### config.mk
export PLATFORM = asap7
export DESIGN_NAME = dadda_final_cpa_flat
export DESIGN_NICKNAME = d
export VERILOG_FILES = /design/src/rtl/dadda_final_cpa_if.sv /design/src/rtl/dadda_final_cpa.sv /design/src/flat_wrapper.sv
export SDC_FILE = /design/constraint.sdc
export NUM_CORES = 1
export LEC_CHECK = 0
export BUFFER_PORTS_ARGS = -buffer_cell BUFx2_ASAP7_75t_R
export CORE_AREA = 1.2 1.2 9.5 9.7
export CORNER = TC
export CTS_CLUSTER_DIAMETER = 10
export DETAILED_ROUTE_END_ITERATION = 12
export DIE_AREA = 0 0 10.7 10.9
export HOLD_SLACK_MARGIN = 10.0
export PLACE_DENSITY = 0.68
export RECOVER_POWER = 25
export SLEW_MARGIN = 40
export SYNTH_ARGS = -nofsm -noshare
export SYNTH_HDL_FRONTEND = slang
export SYNTH_SLANG_ARGS = --single-unit
### constraint.sdc
# times in ps, capacitances in fF
create_clock -name clk -period 570 [get_ports clk]
set_input_delay 0 -clock clk [delete_from_list [all_inputs] [get_ports clk]]
set_output_delay 0 -clock clk [all_outputs]
set_load 0.5 [all_outputs]
### src/rtl/dadda_final_cpa_if.sv
// Row-pair input and product output handshake bundle for the Dadda final adder.
// The DUT sits on the slave side; the row producer and product consumer share the master side.
interface dadda_final_cpa_if #(
    parameter int N = 8
);
    logic             in_valid;
    logic             in_ready;
    logic [2*N-1:0]   row_a;
    logic [2*N-1:0]   row_b;
    logic             out_valid;
    logic             out_ready;
    logic [2*N-1:0]   product;
    logic             out_cout;

    modport master (
        output in_valid, row_a, row_b, out_ready,
        input  in_ready, out_valid, product, out_cout
    );

    modport slave (
        input  in_valid, row_a, row_b, out_ready,
        output in_ready, out_valid, product, out_cout
    );
endinterface

### src/rtl/dadda_final_cpa.sv
// Two-stage carry-propagate adder for the reduced Dadda rows: low half in stage 1,
// high half in stage 2, with optional lower-part-OR approximation on the K lowest bits.
module dadda_final_cpa #(
    parameter int N           = 8,
    parameter int APPROX_LSBS = 0
) (
    input  logic              clk,
    input  logic              rst_n,
    dadda_final_cpa_if.slave  bus
);
    logic           s1_en;
    logic           s2_en;

    logic           s1_valid;
    logic [N-1:0]   s1_lo;
    logic           s1_c1;
    logic [N-1:0]   s1_hi_a;
    logic [N-1:0]   s1_hi_b;

    logic           out_valid_q;
    logic [2*N-1:0] product_q;
    logic           cout_q;

    logic [N-1:0]   lo_sum;
    logic           lo_carry;
    logic [N:0]     hi_sum;

    assign s2_en        = !out_valid_q | bus.out_ready;
    assign s1_en        = !s1_valid | s2_en;
    assign bus.in_ready = s1_en & rst_n;

    assign bus.out_valid = out_valid_q;
    assign bus.product   = product_q;
    assign bus.out_cout  = cout_q;

    // Approximate bits OR their inputs and leave the AND of the top approximate bit
    // as the carry into the exact ripple section.
    always_comb begin
        lo_sum   = '0;
        lo_carry = 1'b0;
        for (int i = 0; i < N; i++) begin
            if (i < APPROX_LSBS) begin
                lo_sum[i] = bus.row_a[i] | bus.row_b[i];
                lo_carry  = bus.row_a[i] & bus.row_b[i];
            end else begin
                lo_sum[i] = bus.row_a[i] ^ bus.row_b[i] ^ lo_carry;
                lo_carry  = (bus.row_a[i] & bus.row_b[i]) |
                            (lo_carry & (bus.row_a[i] ^ bus.row_b[i]));
            end
        end
    end

    assign hi_sum = {1'b0, s1_hi_a} + {1'b0, s1_hi_b} + {{N{1'b0}}, s1_c1};

    always_ff @(posedge clk) begin
        if (!rst_n) begin
            s1_valid    <= 1'b0;
            s1_lo       <= '0;
            s1_c1       <= 1'b0;
            s1_hi_a     <= '0;
            s1_hi_b     <= '0;
            out_valid_q <= 1'b0;
            product_q   <= '0;
            cout_q      <= 1'b0;
        end else begin
            if (s1_en) begin
                s1_valid <= bus.in_valid & bus.in_ready;
                s1_lo    <= lo_sum;
                s1_c1    <= lo_carry;
                s1_hi_a  <= bus.row_a[2*N-1:N];
                s1_hi_b  <= bus.row_b[2*N-1:N];
            end
            if (s2_en) begin
                out_valid_q <= s1_valid;
                product_q   <= {hi_sum[N-1:0], s1_lo};
                cout_q      <= hi_sum[N];
            end
        end
    end
endmodule
### src/flat_wrapper.sv
// flat-port wrapper written by rule: the top's interface ports become plain ports
module dadda_final_cpa_flat 
#(
    parameter int N           = 8,
    parameter int APPROX_LSBS = 0
)
  (clk, rst_n, bus_in_valid, bus_row_a, bus_row_b, bus_out_ready, bus_in_ready, bus_out_valid, bus_product, bus_out_cout);
  dadda_final_cpa_if #(.N(N)) bus_i ();
  input  logic clk;
  input  logic rst_n;
  input wire logic [$bits(bus_i.in_valid)-1:0] bus_in_valid;
  input wire logic [$bits(bus_i.row_a)-1:0] bus_row_a;
  input wire logic [$bits(bus_i.row_b)-1:0] bus_row_b;
  input wire logic [$bits(bus_i.out_ready)-1:0] bus_out_ready;
  output wire logic [$bits(bus_i.in_ready)-1:0] bus_in_ready;
  output wire logic [$bits(bus_i.out_valid)-1:0] bus_out_valid;
  output wire logic [$bits(bus_i.product)-1:0] bus_product;
  output wire logic [$bits(bus_i.out_cout)-1:0] bus_out_cout;
  assign bus_i.in_valid = bus_in_valid;
  assign bus_i.row_a = bus_row_a;
  assign bus_i.row_b = bus_row_b;
  assign bus_i.out_ready = bus_out_ready;
  assign bus_in_ready = bus_i.in_ready;
  assign bus_out_valid = bus_i.out_valid;
  assign bus_product = bus_i.product;
  assign bus_out_cout = bus_i.out_cout;
  dadda_final_cpa #(.N(N), .APPROX_LSBS(APPROX_LSBS)) u_core (.clk(clk), .rst_n(rst_n), .bus(bus_i));
endmodule
# == Word level (Yosys, flattened, before mapping) ==
# Index checks and enable logic that the tools add are counted.
# Widths: inputs -> output; s select.
# word_totals
regBits,44
input_bits,36
out_inout_bits,19
# op_classes
n_addsub,2
bitwise_logic,41
reduce_logical,2
# ops
op,count
$and 1x1->1,17
$xor 1x1->1,15
$add 8x8->9,1
$add 9x1->9,1
$or 1x1->1,9
$logic_not 1->1,2

# == Logic depth before layout (Yosys ltp) ==
# Gate-level depths: netlist of run 1.
# logic_depth
depth_word,15
depth_mapped,16

# == Least setup slack after synthesis of run 1 ==
# No wires, ideal clock.
# synth_timing
kind,reg2reg
start,register u_core.s1_hi_a[0]
end,register u_core.product_q[15] (netlist: u_core.bus.product[15])
setup_ps,20.1
arrival_time_ps,407.0
required_ps,549.9
setup_slack_ps,142.9
stages_incl_launch_ff,17
path_cell_list,DFFHQNx1 > INVx1 > FAx1 > INVx1 > FAx1 > INVx1 > FAx1 > MAJx2 > MAJx2 > INVx1 > FAx1 > INVx1 > FAx1 > INVx1 > FAx1 > NAND2x1 > OA211x2
# synth_via
elab_chain_cells,2
# synth_lines
element,line,text
from (decl),dadda_final_cpa.sv:17,logic [N-1:0] s1_hi_a;
from (signal assigned),dadda_final_cpa.sv:70,s1_hi_a <= bus.row_a[2*N-1:N];
$add 8x8->9,dadda_final_cpa.sv:53,"assign hi_sum = {1'b0, s1_hi_a} + {1'b0, s1_hi_b} + {{N{1'b0}}, s1_c1};"
$add 9x1->9,dadda_final_cpa.sv:53,
to (signal assigned),dadda_final_cpa.sv:75,"product_q <= {hi_sum[N-1:0], s1_lo};"
to (decl),dadda_final_cpa.sv:21,logic [2*N-1:0] product_q;
# Every way passes these cells.
# A chain may end at the register's enable or synchronous reset.

# == Worst setup path after layout of run 1 ==
# Same ends and word-level chain as after synthesis.

==> flow_summary.json, run 1 <==
{
  "rows": 30,
  "vias": 2105,
  "core_um2": 66.5,
  "clock-root-buffer": "BUFx2",
  "ys_types": 21,
  "slowest_delay_ps": 56,
  "cp_max_fo": 2,
  "diodes": 0,
  "htreeDepth": 2,
  "critPathSlowestCell": "DFFHQNx1",
  "hp-class": "input port to register",
  "yosysTopAreaCell": "DFFHQNx1",
  "nNetsFinal": 367,
  "hold_viol_final": 0,
  "synthFlopType": "DFFHQNx1",
  "die-width_um": 10.7,
  "synthTopCellsByCount": "INVx1, DFFHQNx1, OA211x2",
  "cp_cell_sequence": "INVx1, FAx1, INVx1, FAx1, INVx1, FAx1, MAJx2, MAJx2, INVx1, FAx1, INVx1, FAx1, INVx1, FAx1, NAND2x1, OA211x2",
  "initial_utilization_pct": 44.5,
  "peakVddDrop_mv": 1.29,
  "fin_tns_setup_ps": 0,
  "ys_seq_area_share_pct": 43.3,
  "dp_hpwl_um": 376,
  "grt_pass1_wl_um": 864,
  "numClockSinks": 44,
  "max-slew-margin-rel_pct": 47.5,
  "die_area_um2": 117,
  "cp.arrival_ps": 489,
  "grtUsageTotal_pct": 5.75,
  "post_cts_resized": 0,
  "grt_pass1_vias": 2008,
  "synth_top_area_share_pct": 43.3,
  "drv_slew": 0,
  "critPathLaunchType": "register",
  "post-route-period-util_pct": 77.5,
  "io_pins": 55,
  "synthArstFlopShare_pct": 0,
  "gr-total-overflow": 0,
  "drt_pass1_iterations": 4,
  "cts_tree": "built",
  "ctsLongestPathBuffers": 2,
  "critical_path.endpoint_type": "register",
  "yosys_warnings": 1,
  "preCtsSetupSlack_ps": 125,
  "critPathRequiredTime_ps": 617,
  "grt_max_degree": 48,
  "rsz0062_at_grt": "false",
  "drt-initial-drc-count": 42,
  "setup_viol": 0,
  "io_buffer_count": 54,
  "clock_latency_ps": 54,
  "status": "finished, final reports clean",
  "syn_area_um2": 29.6,
  "drive_gt1_share_pct": 54.6,
  "syn_nets": 273,
  "synth-seq-cells": 44,
  "critical_path_class": "register to register",
  "worst_slack_ps": 128,
  "routedWlPerCell_um": 1.41,
  "clkTransAtPathRegs_ps": 38,
  "fmax_mhz": 2260,
  "layout_min_cycle_time_ps": 442,
  "worst_slew_pin_slew_ps": 168,
  "detail-route-antenna-nets": 0,
  "syn2layout_area_growth_pct": 28.3,
  "yosysMostFrequentCell": "INVx1",
  "avgSynthCellArea_um2": 0.133,
  "viasPerCell": 5.58,
  "die_h_um": 10.9,
  "finClkSkew_ps": 4.87,
  "wl_um": 530,
  "synth.area.top_cells": "DFFHQNx1, OA211x2, FAx1",
  "gp_congestion": 0.512,
  "drc_errors": 0,
  "power-per-cell-area_nw_per_um2": 5200,
  "cts_buffers": 5,
  "syn_inst": 223,
  "total_leakage_power_nw": 29.8,
  "cap_violations": 0
}
-- worst paths after layout --
check | start | end | slack [ps] | cells past startpoint
min | bus_row_a[13] | u_core.s1_hi_a[5]$_SDFFE_PN0P_ | 13 | 4
max reg2reg | u_core.s1_hi_a[0]$_SDFFE_PN0P_ | u_core.bus.product[15]$_SDFFE_PN0P_ | 128 | 16
min reg2reg | u_core.s1_lo[4]$_SDFFE_PN0P_ | u_core.bus.product[4]$_SDFFE_PN0P_ | 73 | 2
max | u_core.s1_hi_a[0]$_SDFFE_PN0P_ | u_core.bus.product[15]$_SDFFE_PN0P_ | 128 | 16
-- cell usage in the layout, fill, tap and decap left out, types with 2 or more instances in the layout --
master | Yosys | routed
FAx1 | 14 | 14
OA21x2 | 2 | 2
MAJx2 | 2 | 2
OR2x2 | 15 | 15
NAND2x1 | 28 | 28
BUFx4f | 1 | 2
INVx1 | 52 | 52
BUFx2 | 6 | 106
DFFHQNx1 | 44 | 44
OA211x2 | 41 | 41
AND2x2 | 2 | 2
NOR3x1 | 2 | 2
-- per-stage QoR --
stage	util (%)	power, W	hold WS, ps	std cells	area, um^2
final	57.1	0.000198	12.5	377	38.0
after detailed placement	51.1	0.000151	28.1	323	33.9
after CTS	56.4	0.000198	10.2	371	37.5
after floorplan	-	0.000140	10.9	223	29.6
after global placement	51.1	0.000151	27.8	323	33.9
after global routing	57.1	0.000203	10.1	377	38.0
-- final cells by class --
cell class | count | area, um^2
Clock buffer | 7 | 0.598
Sequential cell | 44 | 12.8
Tap cell | 60 | 1.75
Fill cell | 363 | 28.5
Timing Repair Buffer | 101 | 7.36
Inverter | 52 | 2.27
Multi-Input combinational cell | 113 | 13.2
-- kinds of logic (layout without fill, tap and decap cells) --
| kind of cell | count (synthesis) | after routing | synth area share (%) |
|---|---|---|---|
| buffers and inverters | 66 | 160 | 12.2 |
| AND/OR/NAND/NOR | 52 | 52 | 16.0 |
| flip-flops | 44 | 44 | 43.3 |
| AO/OA/AOI/OAI | 43 | 43 | 16.8 |
| adder cells (fa/ha/maj) | 16 | 16 | 10.5 |
| XOR/XNOR | 2 | 2 | 1.08 |
-- worst max-delay path, delay by kind of cell, from the launching register on --
kind	cells	cell delay (ps)
adders and majority gates	8	234
AOI/OAI and AO/OA	1	28
DFF	1	56
and+or+nand+nor	1	19
buffers and inverters	6	96
-- sequential cells by signal (all words and copies together) (netlist names) --
| signal | cells |
|---|---|
| u_core.bus.product | 16 |
| u_core.bus.out_valid | 1 |
| u_core.s1_c1 | 1 |
| u_core.s1_hi_b | 8 |
| u_core.s1_valid | 1 |
| u_core.s1_hi_a | 8 |
| u_core.s1_lo | 8 |
| u_core.bus.out_cout | 1 |
-- power breakdown --
group / total (W) / internal, W / switching [W]
registers: 0.000104 / 0.000100 / 0.00000356
logic: 0.0000503 / 0.0000297 / 0.0000206
clock network: 0.0000432 / 0.0000153 / 0.0000278
-- metal layers --
| metal | up-vias | wire length [um] | track usage [%] | part of all wire (%) |
|---|---|---|---|---|
| M6 | 0 | 0 | 0 | 0 |
| M7 | - | 0 | 0 | 0 |
| M5 | 0 | 36 | 3.19 | 6.8 |
| M4 | 44 | 43 | 2.29 | 8.1 |
| M3 | 112 | 263 | 11.0 | 50 |
| M2 | 1095 | 186 | 11.6 | 35 |
| M1 | 854 | - | - | - |
-- repair_timing --
action                     4_1_cts  5_1_grt
setup endpoints to repair        0        0
hold buffers                    41        6
setup buffers                    0        0
hold endpoints to repair        25        6
No activity file was read; power rests on OpenSTA's default activity.
==> inputs of run 2 (changes only) <==
==> constraint.sdc (replaced) <==
# times in ps, capacitances in fF
create_clock -name clk -period 430 [get_ports clk]
set_input_delay 0 -clock clk [delete_from_list [all_inputs] [get_ports clk]]
set_output_delay 0 -clock clk [all_outputs]
set_load 0.5 [all_outputs]
==> flow_summary.json, run 2 (synthesized netlist as in run 1, its figures left out) <==
{
  "grt_pass1_vias": 1971,
  "cts_tree": "built",
  "drt-initial-drc-count": 54,
  "die_area_um2": 117,
  "post-route-util_pct": 56.6,
  "post-route-period-util_pct": 100,
  "htreeDepth": 2,
  "dr.max_layer_used": "M5",
  "cp.arrival_ps": 472,
  "largest_reg_flops": 16,
  "gr-total-overflow": 0,
  "dp_hpwl_um": 371,
  "fin_total_pwr_w": 0.000251,
  "grt_max_degree": 48,
  "clock-root-buffer": "BUFx2",
  "cts_buffers": 5,
  "critPathRequiredTime_ps": 472,
  "syn2layout_area_growth_pct": 27.2,
  "io_pins": 55,
  "initial_utilization_pct": 44.5,
  "cts_setup_buffers": 0,
  "numClockSinks": 44,
  "crit_path_frequent_cell": "FAx1",
  "fillCellCount": 380,
  "clkTransAtPathRegs_ps": 35,
  "core_um2": 66.5,
  "rows": 30,
  "drc_errors": 0,
  "dp_cells": 324,
  "drive_gt1_share_pct": 55.0,
  "diodes": 0,
  "finClkSkew_ps": 4.18,
  "die_h_um": 10.9,
  "cp_cell_sequence": "INVx2, FAx1, INVx1, FAx1, INVx1, FAx1, MAJx2, MAJx2, INVx2, FAx1, INVx1, FAx1, INVx1, FAx1, NAND2x1, OA211x2",
  "drt_pass1_iterations": 3,
  "worst_slew_pin_slew_ps": 164,
  "critical_path_class": "register to register",
  "detail-route-antenna-nets": 0,
  "max-slew-margin-rel_pct": 48.7,
  "path_buf_inv": 6,
  "die-width_um": 10.7,
  "wl_m4_um": 41,
  "cap_violations": 0,
  "total_leakage_power_nw": 29.6,
  "nNetsFinal": 365,
  "viasPerCell": 5.51,
  "hold_viol_final": 0,
  "critPathSlowestCell": "DFFHQNx1",
  "setup_viol": 1,
  "multi_input_area_um2": 13.2,
  "wl_um": 513,
  "power-per-cell-area_nw_per_um2": 6660,
  "critPathLaunchType": "register",
  "io_buffer_count": 54,
  "holdWs_ps": 13.5,
  "clock_latency_ps": 53,
  "peakVddDrop_mv": 1.42,
  "grt_pass1_wl_um": 861,
  "gp_congestion": 0.511,
  "cp_max_fo": 2,
  "violations": "negative setup slack",
  "mostFrequentLayoutCells": "BUFx2, INVx1, DFFHQNx1",
  "seq_area_um2": 12.8,
  "fin_tns_setup_ps": -0.719,
  "slowest_delay_ps": 59,
  "cp_top_family": "adder cells",
  "wl_m3_um": 239,
  "stdcell_count": 373,
  "wl_m2_um": 188,
  "hp-class": "input port to register",
  "critical_path.endpoint_type": "register",
  "status": "finished, violations left",
  "ctsLongestPathBuffers": 2,
  "vias": 2056,
  "grtUsageTotal_pct": 5.75,
  "drv_slew": 0,
  "worst_slack_ps": -0.719,
  "rsz0062_at_grt": "true",
  "final_common_cell": "BUFx2",
  "routedWlPerCell_um": 1.38,
  "layout_min_cycle_time_ps": 431,
  "fmax_mhz": 2320
}
-- run 2: cell count changes in the layout (fill, tap and decap cells not counted) --
cell and delta:
INVx2 +3, BUFx4f -2, BUFx2 -3, INVx1 -3
BUFx3 +1
-- run 2: metal layers --
metal	track usage, %	up-vias
M2	12.0	1059
M4	2.36	47
M1	-	849
M7	0	-
M5	3.86	0
M3	10.3	101
M6	0	0
-- run 2: worst min-delay path, delay by kind of cell --
family | cells | cell delay [ps]
AOI/OAI and AO/OA | 1 | 33
adders and majority gates | 1 | 23
buffers and inverters | 1 | 17
and+or+nand+nor | 1 | 11
-- run 2: repair_timing --
action / CTS / global route
gates resized for setup: 3 / 0
endpoints found under the hold margin: 25 / 3
setup endpoints to repair: 1 / 1
cloned: 0 / 0
hold buffers: 41 / 3
-- run 2: power breakdown --
group | leakage [nW] | internal [W] | switching (W)
clock network | 0.341 | 0.0000120 | 0.0000344
registers | 9.98 | 0.000133 | 0.00000476
logic | 19.3 | 0.0000392 | 0.0000270
-- run 2: area by class of cell --
cell class              count  share of cell area, %
repair buffers             99                   19.2
inverters                  52                   6.16
well taps                  60                   4.65
clock buffers               5                  0.968
flip-flops and latches     44                   34.1
multi-input cells         113                   34.9
-- run 2: per-stage QoR --
step           setup WS, ps  cell area (um^2)
3_3_place_gp           2.46              34.0
2_1_floorplan          2.93              29.6
3_5_place_dp          -5.28              34.0
6_report             -0.719              37.6
4_1_cts               -2.30              37.4
5_1_grt               -20.0              37.6
-- run 2: final timing paths --
path	startpoint	to	slack (ps)	depth (start not counted)
worst max-delay path	u_core.s1_hi_a[0]$_SDFFE_PN0P_	u_core.bus.product[15]$_SDFFE_PN0P_	-0.7	16
worst min-delay path	bus_row_a[7]	u_core.s1_c1$_SDFFE_PN0P_	13	4
worst max register to register	u_core.s1_hi_a[0]$_SDFFE_PN0P_	u_core.bus.product[15]$_SDFFE_PN0P_	-0.7	16
worst min register to register	u_core.s1_lo[4]$_SDFFE_PN0P_	u_core.bus.product[4]$_SDFFE_PN0P_	72	2
==> inputs of run 3 (changes only) <==
--- a/config.mk
+++ b/config.mk
@@ -14,6 +14,7 @@
 export HOLD_SLACK_MARGIN = 10.0
 export PLACE_DENSITY = 0.68
 export RECOVER_POWER = 25
+export SKIP_CTS_REPAIR_TIMING = 1
 export SLEW_MARGIN = 40
 export SYNTH_ARGS = -nofsm -noshare
 export SYNTH_HDL_FRONTEND = slang
==> flow_summary.json, run 3 (synthesized netlist as in run 1, its figures left out) <==
{
  "hold_end": "u_core.s1_c1$_SDFFE_PN0P_",
  "diodes": 0,
  "numClockSinks": 44,
  "cts_buffers": 5,
  "min_from": "bus_row_a[7]",
  "cts_tree": "built",
  "final_common_cell": "BUFx2",
  "drive_gt1_share_pct": 55.4,
  "path_buf_inv": 6,
  "detail-route-antenna-nets": 0,
  "grt_pass1_wl_um": 808,
  "core_um2": 66.5,
  "drc_errors": 0,
  "cap_violations": 0,
  "holdWs_ps": 13.6,
  "clock-root-buffer": "BUFx2",
  "cp_top_family": "adder cells",
  "r2r_end": "u_core.bus.product[15]$_SDFFE_PN0P_",
  "htreeDepth": 2,
  "critPathRequiredTime_ps": 472,
  "hold_depth": 4,
  "violations": "negative setup slack",
  "critPathLaunchType": "register",
  "drv_slew": 0,
  "rsz0062_at_grt": "true",
  "peakVddDrop_mv": 1.43,
  "post-route-util_pct": 57.0,
  "initial_utilization_pct": 44.5,
  "cp.arrival_ps": 480,
  "hold_viol_final": 0,
  "viasPerCell": 5.55,
  "max-slew-margin-rel_pct": 47.4,
  "clkTransAtPathRegs_ps": 36,
  "mostFrequentLayoutCells": "BUFx2, INVx1, DFFHQNx1",
  "wl_um": 519,
  "gr-total-overflow": 0,
  "finClkSkew_ps": 4.32,
  "reg2reg_depth": 16,
  "setup_viol": 1,
  "power-per-cell-area_nw_per_um2": 6640,
  "dp_hpwl_um": 371,
  "die_area_um2": 117,
  "clock_latency_ps": 53,
  "rows": 30,
  "cp_max_fo": 2,
  "critPathSlowestCell": "DFFHQNx1",
  "gp_congestion": 0.511,
  "largest_reg_flops": 16,
  "grtUsageTotal_pct": 5.43,
  "cp_num_cells": 16,
  "drt-initial-drc-count": 74,
  "routedWlPerCell_um": 1.38,
  "crit_path_frequent_cell": "FAx1",
  "grt_max_degree": 48,
  "syn2layout_area_growth_pct": 28.0,
  "ctsLongestPathBuffers": 2,
  "vias": 2086,
  "cp_cell_sequence": "INVx2, FAx1, INVx1, FAx1, INVx1, FAx1, MAJx2, MAJx2, INVx2, FAx1, INVx1, FAx1, INVx1, FAx1, NAND2x1, OA211x2",
  "die_h_um": 10.9,
  "preCtsSetupSlack_ps": -5.28,
  "fmax_mhz": 2280,
  "timing.rr.start": "u_core.s1_hi_a[0]$_SDFFE_PN0P_",
  "io_pins": 55,
  "io_buffer_count": 54,
  "worst_slack_ps": -8.58,
  "worst-r2r-setup-slack_ps": -9,
  "layout_min_cycle_time_ps": 439,
  "fin_total_pwr_w": 0.000252,
  "worst_slew_pin_slew_ps": 168,
  "hp-class": "input port to register",
  "post-route-period-util_pct": 102,
  "status": "finished, violations left",
  "drt_pass1_iterations": 3,
  "grt_pass1_vias": 1870,
  "critical_path.endpoint_type": "register",
  "wl_m2_um": 186,
  "wl_m3_um": 241,
  "die-width_um": 10.7,
  "total_leakage_power_nw": 29.9,
  "wl_m4_um": 45,
  "slowest_delay_ps": 59,
  "critical_path_class": "register to register",
  "nNetsFinal": 368
}
[run 3: worst reg2reg max path: stages, from the launching register on]
cell      delay, ps
DFFHQNx1         59
INVx2            13
FAx1             25
INVx1            18
FAx1             23
INVx1            18
FAx1             35
MAJx2            32
MAJx2            25
INVx2             8
FAx1             19
INVx1            17
FAx1             23
INVx1            18
FAx1             49
NAND2x1          16
OA211x2          29
[run 3: stage by stage]
step                      instance area [um^2]  std cells  TNS (ps)
after floorplan                           29.6        223         0
after global placement                    34.0        324         0
after detailed placement                  34.0        324     -5.28
after CTS                                 34.4        329     -7.00
after global routing                      37.9        376     -24.1
final                                     37.9        376     -8.58
[run 3: routing by layer]
metal	share of wire [%]	global-route usage, %	up-vias
M1	-	-	855
M2	36	11.1	1078
M3	46	9.61	110
M4	8.7	2.43	43
M5	8.9	3.75	0
M6	0	0	0
M7	0	0	-
[run 3: layout make-up]
type | instances | area (um^2)
Fill cell | 376 | 28.6
Multi-Input combinational cell | 113 | 13.2
Sequential cell | 44 | 12.8
Timing Repair Buffer | 102 | 7.46
Inverter | 52 | 2.32
Tap cell | 60 | 1.75
Clock buffer | 5 | 0.365
[run 3: where the power goes]
part	internal, W	leakage [nW]	switching, W	total (W)
registers	0.000133	9.98	0.00000475	0.000138
clock network	0.0000121	0.341	0.0000347	0.0000468
logic	0.0000396	19.6	0.0000272	0.0000668
[run 3: worst max-delay path by stage]
stage | from | to | slack [ps]
global placement | u_core.s1_hi_a[0]$_SDFFE_PN0P_ | u_core.bus.product[15]$_SDFFE_PN0P_ | 2
global route | u_core.s1_hi_a[0]$_SDFFE_PN0P_ | u_core.bus.product[15]$_SDFFE_PN0P_ | -24
floorplan | u_core.s1_hi_a[0]$_SDFFE_PN0P_ | u_core.bus.product[15]$_SDFFE_PN0P_ | 3
CTS | u_core.s1_hi_a[0]$_SDFFE_PN0P_ | u_core.bus.product[15]$_SDFFE_PN0P_ | -7
finish | u_core.s1_hi_a[0]$_SDFFE_PN0P_ | u_core.bus.product[15]$_SDFFE_PN0P_ | -9
detailed placement | u_core.s1_hi_a[0]$_SDFFE_PN0P_ | u_core.bus.product[15]$_SDFFE_PN0P_ | -5
